==> src/rtl/pu_div_ctrl_if.sv <==
// Bus bundle between pu_div_ctrl and its environment: client operand/result
// streams plus the divider PU strobe/data bus. master = controller side.
interface pu_div_ctrl_if #(
  parameter int DATA_WIDTH = 32,
  parameter int ATTR_WIDTH = 4
);
  logic                  in_valid;
  logic                  in_ready;
  logic [DATA_WIDTH-1:0] in_numer;
  logic [DATA_WIDTH-1:0] in_denom;
  logic [ATTR_WIDTH-1:0] in_numer_attr;
  logic [ATTR_WIDTH-1:0] in_denom_attr;

  logic                  out_valid;
  logic                  out_ready;
  logic [DATA_WIDTH-1:0] out_quot;
  logic [DATA_WIDTH-1:0] out_rem;
  logic                  out_invalid;

  logic                  signal_wr;
  logic                  signal_wr_sel;
  logic [DATA_WIDTH-1:0] data_to_pu;
  logic [ATTR_WIDTH-1:0] attr_to_pu;
  logic                  signal_oe;
  logic                  signal_oe_sel;
  logic [DATA_WIDTH-1:0] data_from_pu;
  logic [ATTR_WIDTH-1:0] attr_from_pu;

  modport master (
    input  in_valid, in_numer, in_denom, in_numer_attr, in_denom_attr,
    input  out_ready, data_from_pu, attr_from_pu,
    output in_ready, out_valid, out_quot, out_rem, out_invalid,
    output signal_wr, signal_wr_sel, data_to_pu, attr_to_pu,
    output signal_oe, signal_oe_sel
  );

  modport slave (
    output in_valid, in_numer, in_denom, in_numer_attr, in_denom_attr,
    output out_ready, data_from_pu, attr_from_pu,
    input  in_ready, out_valid, out_quot, out_rem, out_invalid,
    input  signal_wr, signal_wr_sel, data_to_pu, attr_to_pu,
    input  signal_oe, signal_oe_sel
  );
endinterface

==> src/rtl/pu_div_ctrl.sv <==
// Initiator-side controller for the divider PU: write operands, wait out the
// PU latency, read quotient/remainder. Option macro: PU_DIV_CTRL_QUOT_ONLY_EN.
module pu_div_ctrl #(
  parameter int DATA_WIDTH = 32,
  parameter int ATTR_WIDTH = 4,
  parameter int INVALID    = 0,
  parameter int LATENCY    = 9
) (
  input logic         clk,
  input logic         rst,
  pu_div_ctrl_if.master bus
);

`ifdef PU_DIV_CTRL_QUOT_ONLY_EN
  typedef enum logic [3:0] {
    IDLE, WR_NUM, WR_DEN, WAIT, RD_Q0, RD_Q1, DONE
  } state_t;
`else
  typedef enum logic [3:0] {
    IDLE, WR_NUM, WR_DEN, WAIT, RD_Q0, RD_Q1, RD_R0, RD_R1, DONE
  } state_t;
`endif

  state_t state_q, state_d;

  logic [DATA_WIDTH-1:0] numer_q, numer_d;
  logic [DATA_WIDTH-1:0] denom_q, denom_d;
  logic [ATTR_WIDTH-1:0] nattr_q, nattr_d;
  logic [ATTR_WIDTH-1:0] dattr_q, dattr_d;
  logic [7:0]            cnt_q, cnt_d;
  logic [DATA_WIDTH-1:0] quot_q, quot_d;
  logic                  inv_q, inv_d;
`ifndef PU_DIV_CTRL_QUOT_ONLY_EN
  logic [DATA_WIDTH-1:0] rem_q, rem_d;
`endif

  logic                  in_ready_q, in_ready_d;
  logic                  out_valid_q, out_valid_d;
  logic                  wr_q, wr_d;
  logic                  wr_sel_q, wr_sel_d;
  logic [DATA_WIDTH-1:0] data_q, data_d;
  logic [ATTR_WIDTH-1:0] attr_q, attr_d;
  logic                  oe_q, oe_d;
  logic                  oe_sel_q, oe_sel_d;
  logic                  rd_state_d;

  always_ff @(posedge clk) begin
    if (rst) begin
      state_q     <= IDLE;
      numer_q     <= '0;
      denom_q     <= '0;
      nattr_q     <= '0;
      dattr_q     <= '0;
      cnt_q       <= '0;
      quot_q      <= '0;
      inv_q       <= 1'b0;
`ifndef PU_DIV_CTRL_QUOT_ONLY_EN
      rem_q       <= '0;
`endif
      in_ready_q  <= 1'b1;
      out_valid_q <= 1'b0;
      wr_q        <= 1'b0;
      wr_sel_q    <= 1'b0;
      data_q      <= '0;
      attr_q      <= '0;
      oe_q        <= 1'b0;
      oe_sel_q    <= 1'b0;
    end else begin
      state_q     <= state_d;
      numer_q     <= numer_d;
      denom_q     <= denom_d;
      nattr_q     <= nattr_d;
      dattr_q     <= dattr_d;
      cnt_q       <= cnt_d;
      quot_q      <= quot_d;
      inv_q       <= inv_d;
`ifndef PU_DIV_CTRL_QUOT_ONLY_EN
      rem_q       <= rem_d;
`endif
      in_ready_q  <= in_ready_d;
      out_valid_q <= out_valid_d;
      wr_q        <= wr_d;
      wr_sel_q    <= wr_sel_d;
      data_q      <= data_d;
      attr_q      <= attr_d;
      oe_q        <= oe_d;
      oe_sel_q    <= oe_sel_d;
    end
  end

  always_comb begin
    state_d = state_q;
    numer_d = numer_q;
    denom_d = denom_q;
    nattr_d = nattr_q;
    dattr_d = dattr_q;
    cnt_d   = cnt_q;
    quot_d  = quot_q;
    inv_d   = inv_q;
`ifndef PU_DIV_CTRL_QUOT_ONLY_EN
    rem_d   = rem_q;
`endif

    case (state_q)
      IDLE: begin
        if (bus.in_valid) begin
          numer_d = bus.in_numer;
          denom_d = bus.in_denom;
          nattr_d = bus.in_numer_attr;
          dattr_d = bus.in_denom_attr;
          inv_d   = 1'b0;
          state_d = WR_NUM;
        end
      end
      WR_NUM: state_d = WR_DEN;
      WR_DEN: begin
        cnt_d   = 8'(LATENCY - 1);
        state_d = WAIT;
      end
      WAIT: begin
        if (cnt_q != '0) cnt_d = cnt_q - 8'd1;
        else             state_d = RD_Q0;
      end
      RD_Q0: state_d = RD_Q1;
      RD_Q1: begin
        quot_d  = bus.data_from_pu;
        inv_d   = inv_q | bus.attr_from_pu[INVALID];
`ifdef PU_DIV_CTRL_QUOT_ONLY_EN
        state_d = DONE;
`else
        state_d = RD_R0;
`endif
      end
`ifndef PU_DIV_CTRL_QUOT_ONLY_EN
      RD_R0: state_d = RD_R1;
      RD_R1: begin
        rem_d   = bus.data_from_pu;
        inv_d   = inv_q | bus.attr_from_pu[INVALID];
        state_d = DONE;
      end
`endif
      DONE: begin
        if (bus.out_ready) state_d = IDLE;
      end
      default: state_d = IDLE;
    endcase

    // Outputs are decoded from the next state and registered, so every port
    // is a flop output and strobes line up with the state they belong to.
`ifdef PU_DIV_CTRL_QUOT_ONLY_EN
    rd_state_d = (state_d == RD_Q0) || (state_d == RD_Q1);
`else
    rd_state_d = (state_d == RD_Q0) || (state_d == RD_Q1) ||
                 (state_d == RD_R0) || (state_d == RD_R1);
`endif
    in_ready_d  = (state_d == IDLE);
    out_valid_d = (state_d == DONE);
    wr_d        = (state_d == WR_NUM) || (state_d == WR_DEN);
    wr_sel_d    = (state_d == WR_DEN);
    oe_d        = rd_state_d;
    oe_sel_d    = (state_d == RD_Q0) || (state_d == RD_Q1);
    data_d      = '0;
    attr_d      = '0;
    if (state_d == WR_NUM) begin
      data_d = numer_d;
      attr_d = nattr_d;
    end else if (state_d == WR_DEN) begin
      data_d = denom_d;
      attr_d = dattr_d;
    end
  end

  assign bus.in_ready      = in_ready_q;
  assign bus.out_valid     = out_valid_q;
  assign bus.out_quot      = quot_q;
  assign bus.out_invalid   = inv_q;
  assign bus.signal_wr     = wr_q;
  assign bus.signal_wr_sel = wr_sel_q;
  assign bus.data_to_pu    = data_q;
  assign bus.attr_to_pu    = attr_q;
  assign bus.signal_oe     = oe_q;
  assign bus.signal_oe_sel = oe_sel_q;
`ifdef PU_DIV_CTRL_QUOT_ONLY_EN
  assign bus.out_rem       = '0;
`else
  assign bus.out_rem       = rem_q;
`endif

endmodule
==> src/flat_wrapper.sv <==
// flat-port wrapper written by rule: the top's interface ports become plain ports
module pu_div_ctrl_flat 
#(
  parameter int DATA_WIDTH = 32,
  parameter int ATTR_WIDTH = 4,
  parameter int INVALID    = 0,
  parameter int LATENCY    = 9
)
  (clk, rst, bus_in_valid, bus_in_numer, bus_in_denom, bus_in_numer_attr, bus_in_denom_attr, bus_out_ready, bus_data_from_pu, bus_attr_from_pu, bus_in_ready, bus_out_valid, bus_out_quot, bus_out_rem, bus_out_invalid, bus_signal_wr, bus_signal_wr_sel, bus_data_to_pu, bus_attr_to_pu, bus_signal_oe, bus_signal_oe_sel);
  pu_div_ctrl_if #(.DATA_WIDTH(DATA_WIDTH), .ATTR_WIDTH(ATTR_WIDTH)) bus_i ();
  input logic clk;
  input logic rst;
  input wire logic [$bits(bus_i.in_valid)-1:0] bus_in_valid;
  input wire logic [$bits(bus_i.in_numer)-1:0] bus_in_numer;
  input wire logic [$bits(bus_i.in_denom)-1:0] bus_in_denom;
  input wire logic [$bits(bus_i.in_numer_attr)-1:0] bus_in_numer_attr;
  input wire logic [$bits(bus_i.in_denom_attr)-1:0] bus_in_denom_attr;
  input wire logic [$bits(bus_i.out_ready)-1:0] bus_out_ready;
  input wire logic [$bits(bus_i.data_from_pu)-1:0] bus_data_from_pu;
  input wire logic [$bits(bus_i.attr_from_pu)-1:0] bus_attr_from_pu;
  output wire logic [$bits(bus_i.in_ready)-1:0] bus_in_ready;
  output wire logic [$bits(bus_i.out_valid)-1:0] bus_out_valid;
  output wire logic [$bits(bus_i.out_quot)-1:0] bus_out_quot;
  output wire logic [$bits(bus_i.out_rem)-1:0] bus_out_rem;
  output wire logic [$bits(bus_i.out_invalid)-1:0] bus_out_invalid;
  output wire logic [$bits(bus_i.signal_wr)-1:0] bus_signal_wr;
  output wire logic [$bits(bus_i.signal_wr_sel)-1:0] bus_signal_wr_sel;
  output wire logic [$bits(bus_i.data_to_pu)-1:0] bus_data_to_pu;
  output wire logic [$bits(bus_i.attr_to_pu)-1:0] bus_attr_to_pu;
  output wire logic [$bits(bus_i.signal_oe)-1:0] bus_signal_oe;
  output wire logic [$bits(bus_i.signal_oe_sel)-1:0] bus_signal_oe_sel;
  assign bus_i.in_valid = bus_in_valid;
  assign bus_i.in_numer = bus_in_numer;
  assign bus_i.in_denom = bus_in_denom;
  assign bus_i.in_numer_attr = bus_in_numer_attr;
  assign bus_i.in_denom_attr = bus_in_denom_attr;
  assign bus_i.out_ready = bus_out_ready;
  assign bus_i.data_from_pu = bus_data_from_pu;
  assign bus_i.attr_from_pu = bus_attr_from_pu;
  assign bus_in_ready = bus_i.in_ready;
  assign bus_out_valid = bus_i.out_valid;
  assign bus_out_quot = bus_i.out_quot;
  assign bus_out_rem = bus_i.out_rem;
  assign bus_out_invalid = bus_i.out_invalid;
  assign bus_signal_wr = bus_i.signal_wr;
  assign bus_signal_wr_sel = bus_i.signal_wr_sel;
  assign bus_data_to_pu = bus_i.data_to_pu;
  assign bus_attr_to_pu = bus_i.attr_to_pu;
  assign bus_signal_oe = bus_i.signal_oe;
  assign bus_signal_oe_sel = bus_i.signal_oe_sel;
  pu_div_ctrl #(.DATA_WIDTH(DATA_WIDTH), .ATTR_WIDTH(ATTR_WIDTH), .INVALID(INVALID), .LATENCY(LATENCY)) u_core (.clk(clk), .rst(rst), .bus(bus_i));
endmodule
==> config.mk <==
export PLATFORM = asap7
export DESIGN_NAME = pu_div_ctrl_flat
export DESIGN_NICKNAME = d
export VERILOG_FILES = /design/src/rtl/pu_div_ctrl_if.sv /design/src/rtl/pu_div_ctrl.sv /design/src/flat_wrapper.sv
export SDC_FILE = /design/constraint.sdc
export NUM_CORES = 1
export LEC_CHECK = 0
export BUFFER_PORTS_ARGS = -buffer_cell BUFx2_ASAP7_75t_R
export CAP_MARGIN = 30
export CORE_ASPECT_RATIO = 0.7
export CORE_UTILIZATION = 35
export CORNER = WC
export DETAILED_ROUTE_END_ITERATION = 7
export GPL_TIMING_DRIVEN = 0
export MAX_ROUTING_LAYER = M5
export PLACE_DENSITY = 0.63
export SLEW_MARGIN = 10
export SYNTH_ARGS = -nofsm -noshare
export SYNTH_HDL_FRONTEND = slang
export SYNTH_SLANG_ARGS = --single-unit
==> constraint.sdc <==
# times in ps, capacitances in fF
create_clock -name clk -period 350 [get_ports clk]
set_clock_uncertainty 20 [all_clocks]
set_input_delay 87.5 -clock clk [delete_from_list [all_inputs] [get_ports clk]]
set_output_delay 87.5 -clock clk [all_outputs]
set_load 1 [all_outputs]
Word level (Yosys, flattened, before mapping). Cells that the tools add are included.

Bits in registers: 191. Latch bits: 0. RAM bits: 0. Bits in read-only memories: 0. Bits of input ports: 112. Output and inout port bits: 107. Logic and storage cells: 68. Memories kept: 0.

Add/sub/neg operators: 1. Multiply operators: 0. Divide/modulo/power cells: 0. $lt $le $gt $ge: 0. Equality and inequality tests: 17. Shift operators: 0. Muxes and demuxes: 20. Bitwise operators: 1. Reduce and logical (&&, ||, !) cells: 12.

Operator list (count): 32-bit 2-to-1 mux (6); 4-bit 2-to-1 mux (9); 4-bit one-hot mux with 9 select lines (1); 4-bit by 3-bit == test with 1-bit output, second input constant (8); 8-bit one-hot mux with 2 select lines (1); 4-bit by 2-bit == test with 1-bit output, second input constant (3); 4-bit by 1-bit == test with 1-bit output, second input constant (2); 4-bit == test, second input constant (2); 4-bit zero test (2); 8-bit 2-to-1 mux (1); 8-bit nonzero test (1); 8-bit by 1-bit subtractor with 8-bit output, second input constant (1); 1-bit logical OR (4); 2-bit AND reduction (2); 2-bit nonzero test (2); 2-bit by 1-bit != test with 1-bit output, second input constant (1); 2-bit != test, second input constant (1); 1-bit one-hot mux with 2 select lines (1); 2-bit OR reduction (1); 1-bit 2-to-1 mux (1); 1-bit bitwise OR (1).

Longest topological paths before layout. Gate-level depths: netlist of run 1.

Depth in word-level cells: 7. Depth in mapped cells: 7. Mapped depth without buffers: 5.

Worst setup path after synthesis of run 1. OpenSTA, ideal clock, no wires.

Kind: reg-to-reg. Start point: reg u_core.state_q[2]. End point: reg u_core.rem_q[10], in the netlist u_core.bus.out_rem[10]. Setup time: 27.3 ps. Arrival: 352.9 ps. Required time: 302.7 ps. Path slack: -50.2 ps. Cell stages (with the launch flop): 8. Period minus slack after synthesis: 400.2 ps. Cells stage by stage: DFFHQNx1 INVx4 AND3x4 BUFx6f NAND2x2 BUFx2 OA211x2 BUFx3.

Word-level cells in the longest chain between the ends: 1.

RTL lines: from (decl) (RTL line pu_div_ctrl.sv:24) `state_t state_q, state_d;`; from (signal assigned) (RTL line pu_div_ctrl.sv:69) `state_q <= state_d;`; 4-bit by 3-bit == test with 1-bit output (RTL line pu_div_ctrl.sv:104) `case (state_q)`; to (signal assigned) (RTL line pu_div_ctrl.sv:78) `rem_q <= rem_d;`; to (decl) (RTL line pu_div_ctrl.sv:34) `logic [DATA_WIDTH-1:0] rem_q, rem_d;`.

Every way passes these cells. A chain may end at the register's enable or synchronous reset.

==> flow_summary.json, run 1 <==
{
  "status": "finished, violations left",
  "violations": "setup timing",
  "worst_pin_slew_ps": 92.4,
  "power.leakage_nw": 2290,
  "die_y_microns": 16.0,
  "nets": 1283,
  "synth.distinct_cells": 34,
  "cts_buffers": 17,
  "ys_async_sr_fraction": 0,
  "critPathArrivalTime_ps": 496,
  "drive_gt1_frac": 0.645,
  "dr.pass1.iters": 3,
  "yosys.area_share.adder": 0,
  "synth-seq-cells": 153,
  "worstSetupEndpointType": "flop",
  "dp_cells": 1092,
  "grt_pass1_vias": 7818,
  "clk_pin_slew_ps": 26,
  "clkLatencyLatePin_ps": 124,
  "setup_violations": 243,
  "final-hold-violation-count": 0,
  "cp_common_cell": "BUFx2",
  "synthTopCellsByCount": "DFFHQNx1 (153), BUFx2 (113), INVx1 (113)",
  "synth_comb_area_leader": "compound AO/OA/AOI/OAI gates",
  "portBuffers": 215,
  "cts_root_buf": "BUFx4",
  "cp.required_ps": 432,
  "fin_cells": 1286,
  "grtUsageTotal": 0.117,
  "synthesis.nets": 887,
  "yosysWarnings": 1,
  "ys.flop_type": "DFFHQNx1",
  "cpPeakStageDelay_ps": 88,
  "antenna_left": 0,
  "syn2layout_area_growth_pct": 45.6,
  "syn-cell-area_sq_um": 97.7,
  "htreeDepth": 4,
  "seq_area_frac_synth": 0.456,
  "fin_util": 0.519,
  "yosys.area_share.simple": 0.119,
  "die-area_sq_um": 351,
  "vdd_drop_max_mv": 4.33,
  "wl_per_cell_microns": 2.12,
  "start_util": 0.356,
  "hold_path.class": "in2reg",
  "dp.final_hpwl_microns": 1800,
  "maxCapViolCount": 0,
  "clock.fmax_mhz": 2420,
  "grt_first_pass_wirelength_microns": 4040,
  "min_from": "bus_in_denom[1]",
  "reg2reg_from": "u_core.bus.out_valid$_SDFF_PP0_",
  "synth_xor_area_frac": 0.00164,
  "pwr_density_cell_nw_per_um2": 8570,
  "crit_path_start": "u_core.bus.out_valid$_SDFF_PP0_",
  "cts_tree": "done",
  "overflow": 0,
  "antenna_cells": 0,
  "synth_compound_area_frac": 0.231,
  "timing.final.ws_setup_ps": -63.2,
  "period_share": 1.18,
  "startpoint_type": "flop",
  "hold_slack_ps": 14.1,
  "cts.sinks": 153,
  "avgViaCountPerCell": 6.49,
  "yosys.area.top_type": "DFFHQNx1",
  "nFillCells": 1422,
  "row_count": 51,
  "core_sq_um": 274,
  "slew_violations": 0,
  "pre_cts_ws_ps": -126,
  "vias": 8347,
  "die_x_microns": 22.0,
  "crit_type": "reg2reg",
  "period_minus_slack_ps": 413,
  "synthTopCellsByArea": "DFFHQNx1 (46%), OA211x2 (9.9%), BUFx2 (8.4%), AO21x1 (6.5%), INVx1 (5.1%)",
  "wl_microns": 2730,
  "yosysMostFrequentCell": "DFFHQNx1",
  "drc": 0,
  "pin_count": 219,
  "drtIter0Drc": 169,
  "crit_path_top_delay_cell": "DFFHQNx1",
  "crit_path_cell_trace": "BUFx12, AND3x4, BUFx12f, NAND2x2, BUFx6f, BUFx2, BUFx2, OA211x2",
  "grt_start_max_net_pins": 17,
  "maxSlewHeadroom": 0.711,
  "avgSynthCellArea_sq_um": 0.126,
  "synth_top_area_frac": 0.456,
  "crit_fanout": 8,
  "clock_path_buffers": 2,
  "rsz0062_at_grt": "true",
  "syn_inst": 775,
  "place_congestion": 0.578
}
[report_power, final]
| group | leakage (nW) | switching [mW] | internal, mW | total, mW |
|---|---|---|---|---|
| combinational | 1770 | 0.140 | 0.171 | 0.313 |
| clock | 121 | 0.170 | 0.252 | 0.422 |
| sequential | 402 | 0.0182 | 0.466 | 0.485 |
[worst max-delay path: cells and delay by family (launching register included)]
family | cells | cell delay (ps)
and+or+nand+nor | 2 | 68
buffers and inverters | 5 | 176
DFF | 1 | 88
AOI/OAI and AO/OA | 1 | 35
[sequential cells by signal, summed over array words and instances (netlist names)]
| register | count |
|---|---|
| u_core.bus.data_to_pu | 32 |
| u_core.bus.out_quot | 32 |
| u_core.bus.out_rem | 32 |
| u_core.denom_q | 32 |
| u_core.cnt_q | 8 |
| u_core.bus.attr_to_pu | 4 |
| u_core.dattr_q | 4 |
| u_core.state_q | 3 |
| u_core.bus.in_ready | 1 |
| u_core.bus.out_invalid | 1 |
| u_core.bus.out_valid | 1 |
| u_core.bus.signal_oe_sel | 1 |
| u_core.bus.signal_wr | 1 |
| u_core.bus.signal_wr_sel | 1 |
[path summary, 6_finish.rpt]
kind,end,depth (start not counted),slack (ps)
worst max-delay path,u_core.bus.out_rem[1]$_SDFFE_PP0P_,8,-63
worst min-delay path,u_core.bus.data_to_pu[1]$_SDFF_PP0_,3,14
worst max register to register,u_core.bus.out_rem[1]$_SDFFE_PP0P_,8,-63
worst min register to register,u_core.denom_q[8]$_SDFF_PP0_,2,79
[placed cells by master, fill, tap and decap left out, types with 17 or more instances in the layout]
master and instances:
BUFx2 349, DFFHQNx1 153, BUFx3 140, INVx1 110
OA211x2 83, AO21x1 73, BUFx6f 44, NAND2x2 42
OR2x2 39, AO32x1 36, AND3x1 22, BUFx10 17
[logic make-up after synthesis]
logic type,count (synthesis)
buffers and inverters,284
AOI/OAI and AO/OA,211
DFF,153
and+or+nand+nor,126
xor gates and xnor gates,1
[stage by stage]
| step | TNS, ps | power [mW] | area (sq um) |
|---|---|---|---|
| after floorplan | -4883 | 0.694 | 101 |
| final | -7423 | 1.22 | 142 |
| after detailed placement | -9744 | 0.756 | 120 |
| after global placement | -9695 | 0.755 | 120 |
| after CTS | -7641 | 1.22 | 140 |
| after global routing | -10372 | 1.25 | 142 |
[area by class of cell]
cell class	instances	area (sq um)	area share
plain buffers	72	8.38	0.0589
clock buffers	23	5.07	0.0356
clock inverters	9	0.860	0.00604
inverters	116	5.26	0.0370
multi-input cells	340	37.3	0.262
flip-flops and latches	153	44.6	0.313
well taps	102	2.97	0.0209
repair buffers	471	37.9	0.266
[routing by layer]
layer,GRT usage,vias up,wire length [microns]
M1,-,3271,-
M7,-,-,0
M6,-,0,0
M4,0.0293,154,214
M2,0.225,4443,1230
M5,0.0318,0,134
M3,0.159,479,1140
[repair_timing]
item / 4_1_cts / 5_1_grt
resized for setup: 196 / 21
endpoints found under the setup margin: 258 / 258
pin swaps: 100 / 84
gates cloned: 12 / 4
setup buffers: 77 / 27
hold endpoints to repair: 93 / 16
hold buffers: 124 / 16
No activity file was read; power rests on OpenSTA's default activity.
==> run 2, diff against run 1 <==
--- a/config.mk
+++ b/config.mk
@@ -5,15 +5,15 @@
 export SDC_FILE = /design/constraint.sdc
 export NUM_CORES = 1
 export LEC_CHECK = 0
-export BUFFER_PORTS_ARGS = -buffer_cell BUFx2_ASAP7_75t_R
 export CAP_MARGIN = 30
 export CORE_ASPECT_RATIO = 0.7
 export CORE_UTILIZATION = 35
 export CORNER = WC
 export DETAILED_ROUTE_END_ITERATION = 7
+export DONT_BUFFER_PORTS = 1
 export GPL_TIMING_DRIVEN = 0
 export MAX_ROUTING_LAYER = M5
-export PLACE_DENSITY = 0.63
+export PLACE_DENSITY = 0.55
 export SLEW_MARGIN = 10
 export SYNTH_ARGS = -nofsm -noshare
 export SYNTH_HDL_FRONTEND = slang
==> run 2 against run 1 <==
The flow still finishes with violations (setup timing). Via count decreased by 10%. Register-to-register slack improved by 8 ps. Flip-flop and latch count unchanged. Largest cell class is now flip-flops and latches. Worst hold slack got worse by 1.4 ps. Critical path depth decreased by 2. Sequential share of layout area increased by 3.1 points. Maximum frequency increased by 2.1%. Routed wire length decreased by 3.4%. Largest power group unchanged. Global-route usage decreased by 0.34 points. Non-clock buffer count decreased by 170.
==> flow_summary.json, run 2 (synthesis gave the netlist of run 1 again) <==
{
  "cts_root_buf": "BUFx4",
  "grtUsageTotal": 0.114,
  "grt_first_pass_wirelength_microns": 3820,
  "grt_start_max_net_pins": 17,
  "wl_per_cell_microns": 2.36,
  "pwr_density_cell_nw_per_um2": 9380,
  "die-area_sq_um": 351,
  "nFillCells": 1364,
  "mostFrequentLayoutCell": "BUFx2",
  "clk_pin_slew_ps": 23,
  "rsz0062_at_grt": "true",
  "crit_fanout": 7,
  "vdd_drop_max_mv": 3.98,
  "crit_type": "reg2reg",
  "startpoint_type": "flop",
  "route.m4.wl_microns": 252,
  "wl_microns": 2630,
  "cp_common_cell": "BUFx6f",
  "core_sq_um": 274,
  "die_x_microns": 22.0,
  "nets": 1114,
  "pre_cts_ws_ps": -86.4,
  "start_util": 0.356,
  "worstSetupEndpointType": "flop",
  "cpPeakStageDelay_ps": 86,
  "crit_path_top_delay_cell": "DFFHQNx1",
  "clkLatencyLatePin_ps": 124,
  "layout_common_cells": "BUFx2 (281), DFFHQNx1 (153), INVx1 (93)",
  "fin_setup_tns_ps": -6200,
  "status": "finished, violations left",
  "overflow": 0,
  "p_total_mw": 1.21,
  "timing.final.ws_setup_ps": -54.7,
  "period_minus_slack_ps": 405,
  "cts_buffers": 17,
  "cts.sinks": 153,
  "portBuffers": 0,
  "power.leakage_nw": 1880,
  "final-hold-violation-count": 0,
  "htreeDepth": 4,
  "antenna_cells": 0,
  "vias": 7498,
  "die_y_microns": 16.0,
  "slew_violations": 0,
  "worst_pin_slew_ps": 96.6,
  "setup_violations": 152,
  "maxSlewHeadroom": 0.698,
  "drtIter0Drc": 155,
  "crit_path_cell_trace": "BUFx3, AND4x2, NAND2x2, BUFx6f, BUFx6f, OA211x2",
  "dr.pass1.iters": 4,
  "critPathArrivalTime_ps": 498,
  "period_share": 1.16,
  "drc": 0,
  "row_count": 51,
  "antenna_left": 0,
  "fin_cells": 1116,
  "pin_count": 219,
  "wl_m3_microns": 1070,
  "hold_path.class": "in2reg",
  "place_congestion": 0.575,
  "top_layer": "M5",
  "violations": "setup timing",
  "maxCapViolCount": 0,
  "cp_top_family": "simple AND/OR/NAND/NOR gates",
  "dp_cells": 877,
  "grt_pass1_vias": 6729,
  "clock_path_buffers": 2,
  "dp.final_hpwl_microns": 1750,
  "drt-m2-wl_microns": 1170,
  "crit_buf_inv": 3,
  "cp.required_ps": 444,
  "clock.fmax_mhz": 2470,
  "cts_tree": "done",
  "syn2layout_area_growth_pct": 32.5,
  "avgViaCountPerCell": 6.72,
  "drive_gt1_frac": 0.604
}
==> run 2: worst paths after layout <==
path | start | slack [ps] | endpoint | cells past startpoint
min | bus_out_ready | 13 | u_core.bus.out_valid$_SDFF_PP0_ | 4
max reg2reg | u_core.bus.out_valid$_SDFF_PP0_ | -55 | u_core.denom_q[19]$_SDFF_PP0_ | 6
min reg2reg | u_core.cnt_q[7]$_SDFFE_PP0P_ | 78 | u_core.cnt_q[7]$_SDFFE_PP0P_ | 1
max | u_core.bus.out_valid$_SDFF_PP0_ | -55 | u_core.denom_q[19]$_SDFF_PP0_ | 6
==> run 2: repair_timing <==
action | CTS | global route
endpoints found under the setup margin | 153 | 172
cloned | 16 | 0
hold buffers | 175 | 71
setup buffers | 34 | 7
gates resized for setup | 107 | 33
endpoints found under the hold margin | 145 | 54
pin swaps | 105 | 51
==> run 2: per-layer routing <==
| metal | vias to the layer above | track usage |
|---|---|---|
| M1 | 2933 | - |
| M2 | 3923 | 0.220 |
| M3 | 478 | 0.147 |
| M4 | 164 | 0.0372 |
| M5 | 0 | 0.0304 |
| M6 | 0 | - |
| M7 | - | - |
==> run 2: report_power, final <==
part	total (mW)	switching, mW	internal [mW]
clock	0.439	0.164	0.275
sequential	0.485	0.0189	0.466
combinational	0.291	0.136	0.154
==> run 2: through the flow <==
step / hold slack [ps] / instance area (sq um) / utilization
floorplan: 63.4 / 101 / -
global placement: 68.1 / 104 / 0.380
detailed placement: 69.2 / 104 / 0.380
CTS: -29.6 / 124 / 0.451
global route: 7.31 / 129 / 0.472
finish: 12.7 / 129 / 0.472
==> run 2: cell type report <==
type                       instances  area (sq um)  area share
clock inverter                     5         0.452     0.00349
inverter                         116          5.54      0.0428
buffer                            75          8.94      0.0690
tap                              102          2.97      0.0230
timing repair buffer             298          23.8       0.184
sequential                       153          44.6       0.345
multi-input combinational        341          37.5       0.289
clock buffer                      26          5.70      0.0440
==> run 2: worst register-to-register path, stage by stage, from the launching register on <==
cell	delay (ps)
DFFHQNx1	86
BUFx3	33
AND4x2	78
NAND2x2	50
BUFx6f	49
BUFx6f	30
OA211x2	48
